[config.mk]
export PLATFORM = asap7
export DESIGN_NAME = vga_scan_compositor_flat
export DESIGN_NICKNAME = d
export VERILOG_FILES = /design/src/rtl/vga_pkg.sv /design/src/rtl/vga_scan_compositor_if.sv /design/src/rtl/vga_scan_counter.sv /design/src/rtl/vga_scan_compositor.sv /design/src/flat_wrapper.sv
export SDC_FILE = /design/constraint.sdc
export NUM_CORES = 1
export LEC_CHECK = 0
export ABC_AREA = 1
export ABC_CLOCK_PERIOD_IN_PS = 460
export BUFFER_PORTS_ARGS = -buffer_cell BUFx4_ASAP7_75t_R
export CAP_MARGIN = 20
export CORE_ASPECT_RATIO = 0.7
export CORE_UTILIZATION = 56
export CORNER = WC
export DETAILED_ROUTE_END_ITERATION = 8
export GPL_ROUTABILITY_DRIVEN = 0
export PLACE_DENSITY = 0.8
export RECOVER_POWER = 50
export SYNTH_ARGS = -nofsm -noshare
export SYNTH_HDL_FRONTEND = slang
export SYNTH_SLANG_ARGS = --single-unit
[constraint.sdc]
# times in ps, capacitances in fF
create_clock -name clk -period 460 [get_ports clk]
set_input_delay 92 -clock clk [delete_from_list [all_inputs] [get_ports clk]]
set_output_delay 92 -clock clk [all_outputs]
set_load 2 [all_outputs]
[src/rtl/vga_pkg.sv]
// Shared VGA raster constants, widths and bus payload types for the scan compositor slice.
package vga_pkg;

    localparam int unsigned CNT_W   = 10;
    localparam int unsigned CH_W    = 4;
    localparam int unsigned RGB_W   = 3 * CH_W;
    localparam int unsigned ANIM_W  = 6;

    localparam int unsigned H_VIS   = 640;
    localparam int unsigned H_FP    = 16;
    localparam int unsigned H_SYNC  = 96;
    localparam int unsigned H_BP    = 48;
    localparam int unsigned H_TOTAL = H_VIS + H_FP + H_SYNC + H_BP;

    localparam int unsigned V_VIS   = 480;
    localparam int unsigned V_FP    = 10;
    localparam int unsigned V_SYNC  = 2;
    localparam int unsigned V_BP    = 33;
    localparam int unsigned V_TOTAL = V_VIS + V_FP + V_SYNC + V_BP;

    localparam logic [RGB_W-1:0] BG_COLOR_DEF  = 12'h04A;
    localparam logic [RGB_W-1:0] KEY_COLOR_DEF = 12'hF0F;

    typedef struct packed {
        logic [CH_W-1:0] r;
        logic [CH_W-1:0] g;
        logic [CH_W-1:0] b;
    } rgb444_t;

    // Per-pixel raster flags carried through the sprite-latency delay line
    typedef struct packed {
        logic vis;
        logic hs_n;
        logic vs_n;
        logic in_area;
    } scan_flags_t;

    localparam scan_flags_t FLAGS_IDLE = '{vis: 1'b0, hs_n: 1'b1, vs_n: 1'b1, in_area: 1'b0};

endpackage

[src/rtl/vga_scan_compositor_if.sv]
// Raster bus between the compositor (master) and sprite blocks / display pins (slave).
interface vga_scan_compositor_if;
    import vga_pkg::*;

    logic [CNT_W-1:0] hCount;
    logic [CNT_W-1:0] vCount;
    logic [RGB_W-1:0] sprite_pixel;
    logic             in_sprite_area;
    logic             hSync;
    logic             vSync;
    logic [CH_W-1:0]  vgaR;
    logic [CH_W-1:0]  vgaG;
    logic [CH_W-1:0]  vgaB;
    logic             bright;
    logic             frame_tick;
    logic             slow_anim_tick;

    modport master (
        output hCount, vCount, hSync, vSync, vgaR, vgaG, vgaB, bright,
               frame_tick, slow_anim_tick,
        input  sprite_pixel, in_sprite_area
    );

    modport slave (
        input  hCount, vCount, hSync, vSync, vgaR, vgaG, vgaB, bright,
               frame_tick, slow_anim_tick,
        output sprite_pixel, in_sprite_area
    );

endinterface

[src/rtl/vga_scan_counter.sv]
// Pixel-clock divider, hCount/vCount raster counters and registered frame_tick.
module vga_scan_counter
    import vga_pkg::*;
#(
    parameter int unsigned CLK_DIV = 4,
    parameter int unsigned H_TOT   = H_TOTAL,
    parameter int unsigned V_TOT   = V_TOTAL
) (
    input  logic             clk,
    input  logic             rst_n,
    output logic [CNT_W-1:0] o_h_count,
    output logic [CNT_W-1:0] o_v_count,
    output logic             o_frame_pre_c,
    output logic             o_frame_tick
);

    localparam int unsigned DIV_W = (CLK_DIV > 1) ? $clog2(CLK_DIV) : 1;

    logic [DIV_W-1:0] r_div;
    logic [CNT_W-1:0] r_h_count;
    logic [CNT_W-1:0] r_v_count;
    logic             r_frame_tick;
    logic             w_pix_en;
    logic             w_h_last;
    logic             w_v_last;
    logic             w_frame_pre;

    assign w_pix_en = (r_div == DIV_W'(CLK_DIV - 1));
    assign w_h_last = (r_h_count == CNT_W'(H_TOT - 1));
    assign w_v_last = (r_v_count == CNT_W'(V_TOT - 1));
    // One clk ahead of the last pixel's pix_en, so frame_tick can be registered yet coincide with it
    assign w_frame_pre = (r_div == DIV_W'(CLK_DIV - 2)) && w_h_last && w_v_last;

    always_ff @(posedge clk or negedge rst_n) begin
        if (!rst_n) begin
            r_div        <= '0;
            r_h_count    <= '0;
            r_v_count    <= '0;
            r_frame_tick <= 1'b0;
        end else begin
            r_frame_tick <= w_frame_pre;
            r_div        <= w_pix_en ? '0 : r_div + DIV_W'(1);
            if (w_pix_en) begin
                if (w_h_last) begin
                    r_h_count <= '0;
                    r_v_count <= w_v_last ? '0 : r_v_count + CNT_W'(1);
                end else begin
                    r_h_count <= r_h_count + CNT_W'(1);
                end
            end
        end
    end

    assign o_h_count     = r_h_count;
    assign o_v_count     = r_v_count;
    assign o_frame_pre_c = w_frame_pre;
    assign o_frame_tick  = r_frame_tick;

endmodule

[src/rtl/vga_scan_compositor.sv]
// VGA raster compositor: counts, latency-aligned sync/visible decode, colour mux and animation tick.
// Optional colour-key transparency is enabled by defining SPRITE_TRANSPARENCY_EN.
module vga_scan_compositor
    import vga_pkg::*;
#(
    parameter int unsigned        CLK_DIV    = 4,
    parameter int unsigned        H_VIS      = vga_pkg::H_VIS,
    parameter int unsigned        H_FP       = vga_pkg::H_FP,
    parameter int unsigned        H_SYNC     = vga_pkg::H_SYNC,
    parameter int unsigned        H_BP       = vga_pkg::H_BP,
    parameter int unsigned        V_VIS      = vga_pkg::V_VIS,
    parameter int unsigned        V_FP       = vga_pkg::V_FP,
    parameter int unsigned        V_SYNC     = vga_pkg::V_SYNC,
    parameter int unsigned        V_BP       = vga_pkg::V_BP,
    parameter int unsigned        SPRITE_LAT = 1,
    parameter int unsigned        ANIM_DIV   = 6,
    parameter logic [RGB_W-1:0]   BG_COLOR   = BG_COLOR_DEF
`ifdef SPRITE_TRANSPARENCY_EN
    ,
    parameter logic [RGB_W-1:0]   KEY_COLOR  = KEY_COLOR_DEF
`endif
) (
    input  logic                  clk,
    input  logic                  rst_n,
    vga_scan_compositor_if.master bus
);

    localparam int unsigned H_TOT = H_VIS + H_FP + H_SYNC + H_BP;
    localparam int unsigned V_TOT = V_VIS + V_FP + V_SYNC + V_BP;

    logic [CNT_W-1:0]  w_h_count;
    logic [CNT_W-1:0]  w_v_count;
    logic              w_frame_pre;
    logic              w_frame_tick;
    scan_flags_t       w_raw;
    scan_flags_t       w_dly;
    rgb444_t           w_rgb;
    scan_flags_t       r_pipe [SPRITE_LAT];
    rgb444_t           r_rgb;
    logic              r_hs_n;
    logic              r_vs_n;
    logic              r_bright;
    logic              r_slow_tick;
    logic [ANIM_W-1:0] r_anim;

    vga_scan_counter #(
        .CLK_DIV (CLK_DIV),
        .H_TOT   (H_TOT),
        .V_TOT   (V_TOT)
    ) u_counter (
        .clk           (clk),
        .rst_n         (rst_n),
        .o_h_count     (w_h_count),
        .o_v_count     (w_v_count),
        .o_frame_pre_c (w_frame_pre),
        .o_frame_tick  (w_frame_tick)
    );

    // Raw decode straight from the current counts
    always_comb begin
        w_raw         = FLAGS_IDLE;
        w_raw.vis     = (w_h_count < CNT_W'(H_VIS)) && (w_v_count < CNT_W'(V_VIS));
        w_raw.hs_n    = !((w_h_count >= CNT_W'(H_VIS + H_FP)) &&
                          (w_h_count <  CNT_W'(H_VIS + H_FP + H_SYNC)));
        w_raw.vs_n    = !((w_v_count >= CNT_W'(V_VIS + V_FP)) &&
                          (w_v_count <  CNT_W'(V_VIS + V_FP + V_SYNC)));
        w_raw.in_area = bus.in_sprite_area;
    end

    // Delay the flags so they meet sprite_pixel from the same pixel
    always_ff @(posedge clk or negedge rst_n) begin
        if (!rst_n) begin
            for (int i = 0; i < int'(SPRITE_LAT); i++) begin
                r_pipe[i] <= FLAGS_IDLE;
            end
        end else begin
            r_pipe[0] <= w_raw;
            for (int i = 1; i < int'(SPRITE_LAT); i++) begin
                r_pipe[i] <= r_pipe[i-1];
            end
        end
    end

    assign w_dly = r_pipe[SPRITE_LAT-1];

    always_comb begin
        w_rgb = '0;
        if (w_dly.vis) begin
            if (w_dly.in_area) begin
                w_rgb = rgb444_t'(bus.sprite_pixel);
`ifdef SPRITE_TRANSPARENCY_EN
                if (bus.sprite_pixel == KEY_COLOR) begin
                    w_rgb = rgb444_t'(BG_COLOR);
                end
`endif
            end else begin
                w_rgb = rgb444_t'(BG_COLOR);
            end
        end
    end

    // Output register; slow tick is pre-decoded so it lands with frame_tick
    always_ff @(posedge clk or negedge rst_n) begin
        if (!rst_n) begin
            r_rgb       <= '0;
            r_hs_n      <= 1'b1;
            r_vs_n      <= 1'b1;
            r_bright    <= 1'b0;
            r_slow_tick <= 1'b0;
            r_anim      <= '0;
        end else begin
            r_rgb       <= w_rgb;
            r_hs_n      <= w_dly.hs_n;
            r_vs_n      <= w_dly.vs_n;
            r_bright    <= w_dly.vis;
            r_slow_tick <= w_frame_pre && (r_anim == ANIM_W'(ANIM_DIV - 1));
            if (w_frame_tick) begin
                r_anim <= (r_anim == ANIM_W'(ANIM_DIV - 1)) ? '0 : r_anim + ANIM_W'(1);
            end
        end
    end

    assign bus.hCount         = w_h_count;
    assign bus.vCount         = w_v_count;
    assign bus.hSync          = r_hs_n;
    assign bus.vSync          = r_vs_n;
    assign bus.vgaR           = r_rgb.r;
    assign bus.vgaG           = r_rgb.g;
    assign bus.vgaB           = r_rgb.b;
    assign bus.bright         = r_bright;
    assign bus.frame_tick     = w_frame_tick;
    assign bus.slow_anim_tick = r_slow_tick;

endmodule
[src/flat_wrapper.sv]
// flat-port wrapper written by rule: the top's interface ports become plain ports
module vga_scan_compositor_flat import vga_pkg::*;
#(
    parameter int unsigned        CLK_DIV    = 4,
    parameter int unsigned        H_VIS      = vga_pkg::H_VIS,
    parameter int unsigned        H_FP       = vga_pkg::H_FP,
    parameter int unsigned        H_SYNC     = vga_pkg::H_SYNC,
    parameter int unsigned        H_BP       = vga_pkg::H_BP,
    parameter int unsigned        V_VIS      = vga_pkg::V_VIS,
    parameter int unsigned        V_FP       = vga_pkg::V_FP,
    parameter int unsigned        V_SYNC     = vga_pkg::V_SYNC,
    parameter int unsigned        V_BP       = vga_pkg::V_BP,
    parameter int unsigned        SPRITE_LAT = 1,
    parameter int unsigned        ANIM_DIV   = 6,
    parameter logic [RGB_W-1:0]   BG_COLOR   = BG_COLOR_DEF

)
  (clk, rst_n, bus_hCount, bus_vCount, bus_hSync, bus_vSync, bus_vgaR, bus_vgaG, bus_vgaB, bus_bright, bus_frame_tick, bus_slow_anim_tick, bus_sprite_pixel, bus_in_sprite_area);
  vga_scan_compositor_if bus_i ();
  input  logic clk;
  input  logic rst_n;
  output wire logic [$bits(bus_i.hCount)-1:0] bus_hCount;
  output wire logic [$bits(bus_i.vCount)-1:0] bus_vCount;
  output wire logic [$bits(bus_i.hSync)-1:0] bus_hSync;
  output wire logic [$bits(bus_i.vSync)-1:0] bus_vSync;
  output wire logic [$bits(bus_i.vgaR)-1:0] bus_vgaR;
  output wire logic [$bits(bus_i.vgaG)-1:0] bus_vgaG;
  output wire logic [$bits(bus_i.vgaB)-1:0] bus_vgaB;
  output wire logic [$bits(bus_i.bright)-1:0] bus_bright;
  output wire logic [$bits(bus_i.frame_tick)-1:0] bus_frame_tick;
  output wire logic [$bits(bus_i.slow_anim_tick)-1:0] bus_slow_anim_tick;
  input wire logic [$bits(bus_i.sprite_pixel)-1:0] bus_sprite_pixel;
  input wire logic [$bits(bus_i.in_sprite_area)-1:0] bus_in_sprite_area;
  assign bus_hCount = bus_i.hCount;
  assign bus_vCount = bus_i.vCount;
  assign bus_hSync = bus_i.hSync;
  assign bus_vSync = bus_i.vSync;
  assign bus_vgaR = bus_i.vgaR;
  assign bus_vgaG = bus_i.vgaG;
  assign bus_vgaB = bus_i.vgaB;
  assign bus_bright = bus_i.bright;
  assign bus_frame_tick = bus_i.frame_tick;
  assign bus_slow_anim_tick = bus_i.slow_anim_tick;
  assign bus_i.sprite_pixel = bus_sprite_pixel;
  assign bus_i.in_sprite_area = bus_in_sprite_area;
  vga_scan_compositor #(.CLK_DIV(CLK_DIV), .H_VIS(H_VIS), .H_FP(H_FP), .H_SYNC(H_SYNC), .H_BP(H_BP), .V_VIS(V_VIS), .V_FP(V_FP), .V_SYNC(V_SYNC), .V_BP(V_BP), .SPRITE_LAT(SPRITE_LAT), .ANIM_DIV(ANIM_DIV), .BG_COLOR(BG_COLOR)) u_core (.clk(clk), .rst_n(rst_n), .bus(bus_i));
endmodule
==> summary.txt, run 1 <==
Synth
  – Post-synth ARST share: 1.000
  – Ranking of synthesized cells by area: DFFASRHQNx1, XOR2x2, INVx1
  – #FFs+latches synth: 49
  – Synth area leader: DFFASRHQNx1
  – Warnings, synthesis: 1
  – Avg Cell Area, Syn: 0.1581 um^2
  – Cell count after synthesis: 226
  – Area share of the largest cell type after synthesis: 0.5200
  – Seq/Total Area, Yosys: 0.5200
  – Most common cell in the synthesized netlist: DFFASRHQNx1
  – Top_reg_cell synth: DFFASRHQNx1
  – Yosys cell types: 28
  – Most instantiated cells after synthesis: DFFASRHQNx1, INVx1, NAND2x1, NOR2x1, XOR2x2
  – Synth Cell Area: 35.72 um^2

Clock tree
  – CTS max path bufs: 2
  – Worst-Skew Late Latency: 87 ps
  – CTS Sinks: 49
  – CTS tree: done
  – Clk pin slew, worst setup/hold paths: 73 ps
  – Clk root buf: BUFx2
  – H-tree Lvls: 2
  – Inserted Clock Buffers: 5
  – # Post-CTS Setup Buffers: 0

GRT
  – GRT overflow: 0
  – GRT Util Overall: 0.07249
  – GR Layer Usage M2: 0.1710
  – Most Crowded Layer GR: M2
  – First-pass GRT wire length: 935 um
  – M3 GRT Util: 0.1282
  – Number of global-route vias before repair: 2029
  – GR Layer Usage M4: 0.03286
  – Largest net degree at the start of global routing: 50

Place
  – Number of I/O port buffers: 51
  – DP HPWL: 435.1 um
  – Post-place instance area: 44.09 um^2

Critical path
  – Worst R2R Path Depth: 6
  – Critical Path AT: 488 ps
  – Critical path startpoint category: flop
  – Critical setup path kind: flop to flop
  – Worst reg2reg startpoint: u_core.u_counter.r_div[0]
  – Worst EP required: 521 ps
  – Worst R2R End: u_core.u_counter.o_v_count[6]
  – Worst Path Max Fanout: 11
  – Crit. End Element: flop
  – Worst reg2reg setup slack: 33 ps

Run
  – Maxcap violations: 0

Layout
  – Share of cells above drive strength 1: 0.3524
  – Nets: 346
  – Area Growth Syn to Fin: 25.10%
  – Final instance area: 44.69 um^2
  – Antenna cell count: 0

Die
  – Cell row count: 24
  – Die X: 11.55 um
  – Core area: 61.59 um^2
  – Vert. Die Dim: 8.682 um
  – Die area: 100.2 um^2
  – Number of placed I/O pins: 52
  – Initial core utilization: 0.5800

STA
  – Pins over their slew limit: 50
  – Tcrit/Tclk final: 0.9277
  – Fin crit period: 426.8 ps
  – Final setup viols: 0
  – Final Hold Viols: 0
  – F_max: 2343 MHz
  – Relative slew slack: -0.01902
  – Slew @ Worst Pin: 326.1 ps
  – RSZ-0062 raised after global routing: false
  – Skew final: 10.17 ps
  – Final setup TNS: 0 ps

Detailed routing
  – Routed Antenna Nets: 0
  – Vias: 2181
  – Wirelength per Cell: 1.463 um
  – DRT iter0 DRCs: 66
  – Number of remaining DRC errors: 0
  – Routed WL: 556 um
  – First-pass DRT Iterations: 3
  – Via density: 5.739

Hold path
  – Hold wc startpoint: bus_sprite_pixel[2]
  – Min-delay worst type: input port to flop
  – Worst Hold Path EP: u_core.bus.vgaB[2]
  – Hold depth: 2

Run status
  – Outcome: complete, but fails checks
  – Failing checks: max-slew violations

Power
  – Total leakage power: 510.9 nW
  – Pwr dens: 2734 nW/um^2
  – Max VDD drop: 1.032 mV
==> report_power, final <==
part           leakage, nW  switching, mW  total [mW]  internal, mW
Sequential             107       0.000477      0.0659        0.0654
Combinational          396        0.00642      0.0119       0.00509
Clock                 8.49         0.0318      0.0443        0.0125
==> sequential cells by signal, indices dropped and copies added, names as in the netlist <==
signal / count
u_core.bus.hSync: 1
u_core.bus.vgaG: 4
u_core.u_counter.o_frame_tick: 1
u_core.bus.vgaR: 4
u_core.r_pipe: 4
u_core.bus.slow_anim_tick: 1
u_core.bus.vSync: 1
u_core.r_anim: 6
u_core.u_counter.r_div: 2
u_core.bus.vgaB: 4
u_core.u_counter.o_h_count: 10
u_core.u_counter.o_v_count: 10
u_core.bus.bright: 1
==> final cells by class <==
cell class              count  area (um^2)
flip-flops and latches     49        18.57
fillers                   325        16.90
multi-input cells         123        14.35
repair buffers             52        5.249
inverters                  51        2.362
tie cells                  49        2.143
well taps                  48        1.400
clock buffers               6       0.4374
clock inverters             2       0.1750
==> stage by stage <==
| stage | std cells | power, mW | hold WS [ps] | utilization | setup slack, ps |
|---|---|---|---|---|---|
| 6_report | 380 | 0.1222 | 24.14 | 0.7256 | 33.24 |
| 3_5_place_dp | 371 | 0.07997 | 67.64 | 0.7159 | 53.55 |
| 2_1_floorplan | 274 | 0.07305 | 49.16 | - | 93.25 |
| 3_3_place_gp | 371 | 0.07984 | 67.58 | 0.7159 | 61.97 |
| 4_1_cts | 379 | 0.1227 | 3.192 | 0.7259 | 42.60 |
| 5_1_grt | 380 | 0.1269 | 14.92 | 0.7256 | 18.05 |
==> metal layers <==
metal / wire, um / up-vias
M6: 0 / 0
M2: 216 / 1173
M4: 70 / 26
M7: 0 / -
M3: 248 / 141
M5: 21 / 0
M1: - / 841
==> layout by cell type (no fill, tap or decap), types with 8 or more instances in the layout <==
master	count
OA21x2	9
BUFx4	50
TIEHIx1	49
AND3x1	11
NAND2x1	14
BUFx2	8
NAND2x2	9
XOR2x2	14
DFFASRHQNx1	49
NOR2x2	11
INVx1	46
NOR2x1	15
==> how the worst max path moves through the flow <==
stage / startpoint / to / slack (ps) / depth (start not counted)
2_1_floorplan: u_core.u_counter.o_v_count[0] / u_core.u_counter.o_v_count[6] / 93 / 6
3_3_place_gp: u_core.u_counter.o_h_count[2] / u_core.u_counter.o_v_count[6] / 62 / 6
3_5_place_dp: u_core.u_counter.o_h_count[2] / u_core.u_counter.o_v_count[6] / 54 / 6
4_1_cts: u_core.u_counter.o_h_count[2] / u_core.u_counter.o_v_count[6] / 43 / 6
5_1_grt: u_core.u_counter.r_div[0] / u_core.u_counter.o_v_count[6] / 18 / 6
6_report: u_core.u_counter.r_div[0] / u_core.u_counter.o_v_count[6] / 33 / 6
==> timing repair <==
item	4_1_cts	5_1_grt
gates resized for setup	0	0
hold buffers	0	1
hold endpoints to repair	0	1
==> kinds of logic after synthesis <==
kind of cell,count (synthesis),share of synthesized area
simple gates,86,0.2698
buf+inv,53,0.07551
flops,49,0.5200
compound gates,22,0.06571
xor+xnor,15,0.06776
other cells,1,0.001224
==> worst max-delay path, stage by stage, from the launching register on <==
cell,delay (ps)
DFFASRHQNx1,121
NOR2x1,62
INVx2,27
NOR2x2,31
NAND2x2,63
NOR2x2,40
XOR2x2,56
Note: power is estimated with default switching activity, not from simulation.
==> run 2, diff against run 1 <==
--- a/config.mk
+++ b/config.mk
@@ -10,12 +10,14 @@
 export BUFFER_PORTS_ARGS = -buffer_cell BUFx4_ASAP7_75t_R
 export CAP_MARGIN = 20
 export CORE_ASPECT_RATIO = 0.7
-export CORE_UTILIZATION = 56
+export CORE_UTILIZATION = 57
 export CORNER = WC
 export DETAILED_ROUTE_END_ITERATION = 8
 export GPL_ROUTABILITY_DRIVEN = 0
-export PLACE_DENSITY = 0.8
+export PLACE_DENSITY = 0.81
 export RECOVER_POWER = 50
 export SYNTH_ARGS = -nofsm -noshare
 export SYNTH_HDL_FRONTEND = slang
+export SYNTH_HIERARCHICAL = 1
+export SYNTH_MINIMUM_KEEP_SIZE = 0
 export SYNTH_SLANG_ARGS = --single-unit
==> run 2 against run 1 <==
Compared with the run above: the run still ends with max-slew violations unresolved; hold slack improved by 4.0 ps; worst setup slack lost 5.3 ps; cell count up 11%; largest power group unchanged; clock skew is 0.18 ps higher; critical path type unchanged; register-to-register slack worse by 5 ps; synthesized cell count increased by 18%.
==> summary.txt, run 2 <==
Run status
  – Outcome: complete, but fails checks
  – Failing checks: max-slew violations

Clock tree
  – Inserted Clock Buffers: 5
  – CTS tree: done
  – H-tree Lvls: 2
  – CTS Sinks: 49
  – CTS max path bufs: 2
  – # hold bufs at CTS: 0
  – Clk root buf: BUFx2
  – Resized cells post-CTS: 0
  – Worst-Skew Late Latency: 86 ps
  – Clk pin slew, worst setup/hold paths: 72 ps
  – # Post-CTS Setup Buffers: 0

Synth
  – Yosys cell types: 28
  – #FFs+latches synth: 49
  – Top_reg_cell synth: DFFASRHQNx1
  – Adder-cell share of the synthesized area: 0
  – Compound-Gate Fraction of Synth Area: 0.07177
  – Most instantiated cells after synthesis: INVx1, DFFASRHQNx1, NAND2x1, NOR2x1, AND3x1
  – Area share of the largest cell type after synthesis: 0.4713
  – XOR/XNOR share of the synthesized area: 0.05734
  – Synth area leader: DFFASRHQNx1
  – Cell count after synthesis: 266
  – Post-synth ARST share: 1.000
  – Simple-gate area share of the yosys netlist: 0.3137
  – Main combinational cell family by area after synthesis: simple AND/OR/NAND/NOR gates
  – Most common cell in the synthesized netlist: INVx1
  – Avg Cell Area, Syn: 0.1482 um^2
  – Seq/Total Area, Yosys: 0.4713
  – Ranking of synthesized cells by area: DFFASRHQNx1, INVx1, NAND2x1
  – Warnings, synthesis: 34
  – Synth Cell Area: 39.41 um^2

Critical path
  – Critical setup path kind: flop to flop
  – Critical Path AT: 489 ps
  – Crit. End Element: flop
  – Worst EP required: 517 ps
  – Worst Path Max Fanout: 9
  – Critical path startpoint category: flop
  – Worst reg2reg setup slack: 28 ps

Layout
  – Antenna cell count: 0
  – Share of cells above drive strength 1: 0.3100
  – Commonest cells after routing, fill and taps aside: INVx1, BUFx4, DFFASRHQNx1, TIEHIx1
  – Nets: 385
  – Fill count: 365
  – Multi-input logic area: 17.45 um^2
  – Final Core Density: 0.7255
  – Area Growth Syn to Fin: 22.79%
  – Final instance area: 48.39 um^2
  – Register Area: 18.57 um^2
  – Most common cell after layout, fill and taps aside: INVx1

GRT
  – First-pass GRT wire length: 1076 um
  – Largest net degree at the start of global routing: 50
  – Number of global-route vias before repair: 2383
  – GRT Util Overall: 0.07772
  – GRT overflow: 0

Die
  – Core area: 66.70 um^2
  – Initial core utilization: 0.5908
  – Die area: 106.9 um^2
  – Number of placed I/O pins: 52
  – Die X: 11.94 um
  – Vert. Die Dim: 8.957 um
  – Cell row count: 25

STA
  – F_max: 2314 MHz
  – Slew @ Worst Pin: 336.8 ps
  – Tcrit/Tclk final: 0.9393
  – Final setup TNS: 0 ps
  – Final Hold Slack: 28.17 ps
  – Fin crit period: 432.1 ps
  – Final Hold Viols: 0
  – Final setup viols: 0
  – Relative slew slack: -0.05237
  – Pins over their slew limit: 50
  – Skew final: 10.35 ps
  – RSZ-0062 raised after global routing: false

Detailed routing
  – Routed Antenna Nets: 0
  – DRT iter0 DRCs: 70
  – Number of remaining DRC errors: 0
  – DR WL M4: 74 um
  – M3 Wirelength: 300 um
  – Wirelength per Cell: 1.523 um
  – Via density: 5.905
  – First-pass DRT Iterations: 3
  – Routed WL: 641 um
  – WL M2: 253 um
  – Vias: 2486

Power
  – Total power: 0.1230 mW
  – Max VDD drop: 1.444 mV
  – Total leakage power: 560.3 nW
  – Pwr dens: 2542 nW/um^2

Hold path
  – Min-delay worst type: input port to flop

Run
  – Maxcap violations: 0

Place
  – Number of I/O port buffers: 51
  – DP HPWL: 505.7 um
  – Post-place instance area: 47.75 um^2
run 2: changes by cell type in the layout (fill, tap and decap cells not counted), sizes merged, moves of 5 or more:
cell   delta
AND3      +6
INV       +7
NAND2     +7
NAND3     +5
NOR2      +6
OAI21     +7
run 2: critical path, cell delays in order (launching register included):
cell and delay [ps]:
DFFASRHQNx1 131, NOR2x2 41, NAND2x2 42, NOR2x2 35, NAND3x2 46, BUFx3 68, NAND2x2 22, OAI21x1 14
run 2: metrics by stage:
step	setup WS [ps]	instances
after CTS	28.72	420
after global placement	50.90	412
final	27.93	421
after detailed placement	40.95	412
after floorplan	95.80	313
after global routing	15.44	421
run 2: report_power, final:
group / internal [mW] / switching, mW / leakage [nW]
combinational: 0.00509 / 0.00649 / 445
sequential: 0.0654 / 0.000459 / 107
clock: 0.0126 / 0.0325 / 8.49
run 2: area by class of cell:
class                           count  share of cell area
Sequential cell                    49              0.3839
Multi-Input combinational cell    152              0.3607
Timing Repair Buffer               55              0.1133
Inverter                           58             0.05514
Tie cell                           49             0.04429
Tap cell                           50             0.03013
Clock buffer                        6            0.009039
Clock inverter                      2            0.003616
run 2: path summary, 6_finish.rpt:
path                                               startpoint                       endpoint  cells after the start
worst max-delay path            u_core/u_counter/o_h_count[2]  u_core/u_counter/o_v_count[5]                      7
worst min-delay path                      bus_sprite_pixel[4]             u_core/bus.vgaG[0]                      2
worst max register to register  u_core/u_counter/o_h_count[2]  u_core/u_counter/o_v_count[5]                      7
worst min register to register               u_core/r_pipe[2]               u_core/bus.hSync                      1
max in group asynchronous                               rst_n               u_core/r_pipe[1]                      1
min in group asynchronous                               rst_n             u_core/bus.vgaB[3]                      1
run 2: layer usage:
metal  global-route usage  part of all wire
M2                 0.1902              0.39
M3                 0.1467              0.47
M4                0.02999              0.12
M5                0.01493             0.020
M6                      0                 0
M7                      0                 0
run 2: kinds of logic after synthesis:
| group | count (synthesis) |
|---|---|
| other | 2 |
| flip-flops | 49 |
| AO/OA/AOI/OAI | 26 |
| XOR/XNOR | 14 |
| buffers and inverters | 63 |
| AND/OR/NAND/NOR | 112 |
==> run 3, diff against run 2 <==
--- a/config.mk
+++ b/config.mk
@@ -9,7 +9,7 @@
 export ABC_CLOCK_PERIOD_IN_PS = 460
 export BUFFER_PORTS_ARGS = -buffer_cell BUFx4_ASAP7_75t_R
 export CAP_MARGIN = 20
-export CORE_ASPECT_RATIO = 0.7
+export CORE_ASPECT_RATIO = 0.8
 export CORE_UTILIZATION = 57
 export CORNER = WC
 export DETAILED_ROUTE_END_ITERATION = 8
==> run 3 against run 2 <==
Compared with the run above: sequential share of layout area is 0.081 points lower; the run still ends with max-slew violations unresolved; first-iteration DRC count shrank 40%; cell count rose by 0.48%; routed wire length down 1.1%; flip-flop and latch count unchanged; global-route usage rose by 0.11 points; combinational power barely moved; total power rose by 5.0%; non-clock buffer count shrank 2; register-to-register slack improved by 7 ps; hold slack got worse by 1.8 ps; count of clock-buffer cells in the layout up 1.
==> summary.txt, run 3 (synthesis gave the netlist of run 2 again) <==
Run status
  – Outcome: complete, but fails checks
  – Failing checks: max-slew violations

Power
  – Total leakage power: 560.0 nW
  – Pwr dens: 2662 nW/um^2
  – Max VDD drop: 1.303 mV
  – Total power: 0.1291 mW

Critical path
  – Crit. End Element: output pin
  – Crit-path cells: INVx1 > BUFx4
  – Worst R2R Path Depth: 6
  – Worst R2R End: u_core/u_counter/o_h_count[9]
  – Worst EP required: 368 ps
  – Slowest cell on crit path: DFFASRHQNx1
  – Crit path largest cell delay: 150 ps
  – Worst reg2reg startpoint: u_core/u_counter/o_h_count[2]
  – Crit path max-delay family: flip-flops
  – Worst reg2reg setup slack: 35 ps
  – Critical path startpoint category: flop
  – Crit path buf inv count: 2
  – Critical setup path kind: flop to output pin
  – Worst Path Max Fanout: 6
  – Critical Path AT: 337 ps

Clock tree
  – Clk pin slew, worst setup/hold paths: 72 ps
  – CTS tree: done
  – # Post-CTS Setup Buffers: 0
  – Worst-Skew Late Latency: 87 ps
  – CTS Sinks: 49
  – H-tree Lvls: 2
  – # hold bufs at CTS: 0
  – CTS max path bufs: 2
  – Clk root buf: BUFx2
  – Resized cells post-CTS: 0
  – Inserted Clock Buffers: 5

GRT
  – Number of global-route vias before repair: 2355
  – GRT overflow: 0
  – GRT Util Overall: 0.07886
  – Largest net degree at the start of global routing: 50
  – First-pass GRT wire length: 1082 um

STA
  – Final setup viols: 0
  – F_max: 2329 MHz
  – Fin crit period: 429.3 ps
  – Relative slew slack: -0.04155
  – RSZ-0062 raised after global routing: false
  – Skew final: 11.18 ps
  – Slew @ Worst Pin: 333.3 ps
  – Pins over their slew limit: 50
  – Final setup TNS: 0 ps
  – Final Hold Viols: 0
  – Tcrit/Tclk final: 0.9333

Die
  – Die X: 11.30 um
  – Core area: 67.32 um^2
  – Initial core utilization: 0.5854
  – Die area: 106.6 um^2
  – Number of placed I/O pins: 52
  – Cell row count: 27
  – Vert. Die Dim: 9.437 um

Run
  – Maxcap violations: 0

Hold path
  – Hold wc startpoint: bus_sprite_pixel[7]
  – Min-delay worst type: input port to flop
  – Hold depth: 2
  – Worst Hold Path EP: u_core/bus.vgaG[3]

Layout
  – Antenna cell count: 0
  – Commonest cells after routing, fill and taps aside: INVx1, BUFx4, DFFASRHQNx1, TIEHIx1
  – Share of cells above drive strength 1: 0.3062
  – Nets: 383
  – Fin cells: 423
  – Area Growth Syn to Fin: 23.05%
  – Most common cell after layout, fill and taps aside: INVx1

Detailed routing
  – DRT iter0 DRCs: 42
  – Routed WL: 634 um
  – DR WL M4: 67 um
  – First-pass DRT Iterations: 2
  – Wirelength per Cell: 1.499 um
  – M3 Wirelength: 294 um
  – Via density: 5.783
  – WL M2: 253 um
  – Number of remaining DRC errors: 0
  – Vias: 2446
  – Routed Antenna Nets: 0

Place
  – DP HPWL: 491.3 um
  – Number of I/O port buffers: 51
  – Placed instance count: 414
## run 3: worst max path at each step
stage / from / to / slack, ps / depth (start not counted)
floorplan: u_core/u_counter/o_h_count[2] / u_core/u_counter/o_v_count[3] / 96 / 7
global placement: u_core/u_counter/o_h_count[2] / u_core/u_counter/o_h_count[9] / 43 / 6
detailed placement: u_core/u_counter/o_h_count[2] / u_core/u_counter/o_h_count[9] / 37 / 6
CTS: u_core/u_counter/o_v_count[0] / bus_vCount[0] / 28 / 2
global route: u_core/u_counter/o_v_count[0] / bus_vCount[0] / 20 / 2
finish: u_core/u_counter/o_v_count[0] / bus_vCount[0] / 31 / 2
## run 3: power by group
group	leakage [nW]	total (mW)	switching [mW]	internal, mW
Sequential	107	0.0659	0.000451	0.0654
Combinational	441	0.0120	0.00648	0.00509
Clock	12.0	0.0512	0.0322	0.0190
## run 3: layout make-up
type                    count  area (um^2)
flip-flops and latches     49        18.57
inverters                  58        2.668
well taps                  54        1.575
clock inverters             1       0.1166
multi-input cells         152        17.45
fillers                   349        18.82
tie cells                  49        2.143
repair buffers             53        5.322
clock buffers               7       0.6415
## run 3: stage by stage
| stage | worst slack, ps | utilization | instance area (um^2) | hold slack, ps |
|---|---|---|---|---|
| global placement | 42.78 | 0.7087 | 47.71 | 67.59 |
| detailed placement | 36.95 | 0.7087 | 47.71 | 68.42 |
| CTS | 28.21 | 0.7199 | 48.46 | 1.723 |
| finish | 30.69 | 0.7204 | 48.49 | 26.41 |
| global route | 20.02 | 0.7204 | 48.49 | 19.64 |
| floorplan | 95.80 | - | 41.47 | 49.16 |
## run 3: layer usage
metal / share of wire / global-route usage / vias to the layer above
M7: 0 / 0 / -
M6: 0 / 0 / 0
M5: 0.028 / 0.02009 / 0
M4: 0.11 / 0.02766 / 26
M3: 0.46 / 0.1497 / 124
M2: 0.40 / 0.1904 / 1338
M1: - / - / 958
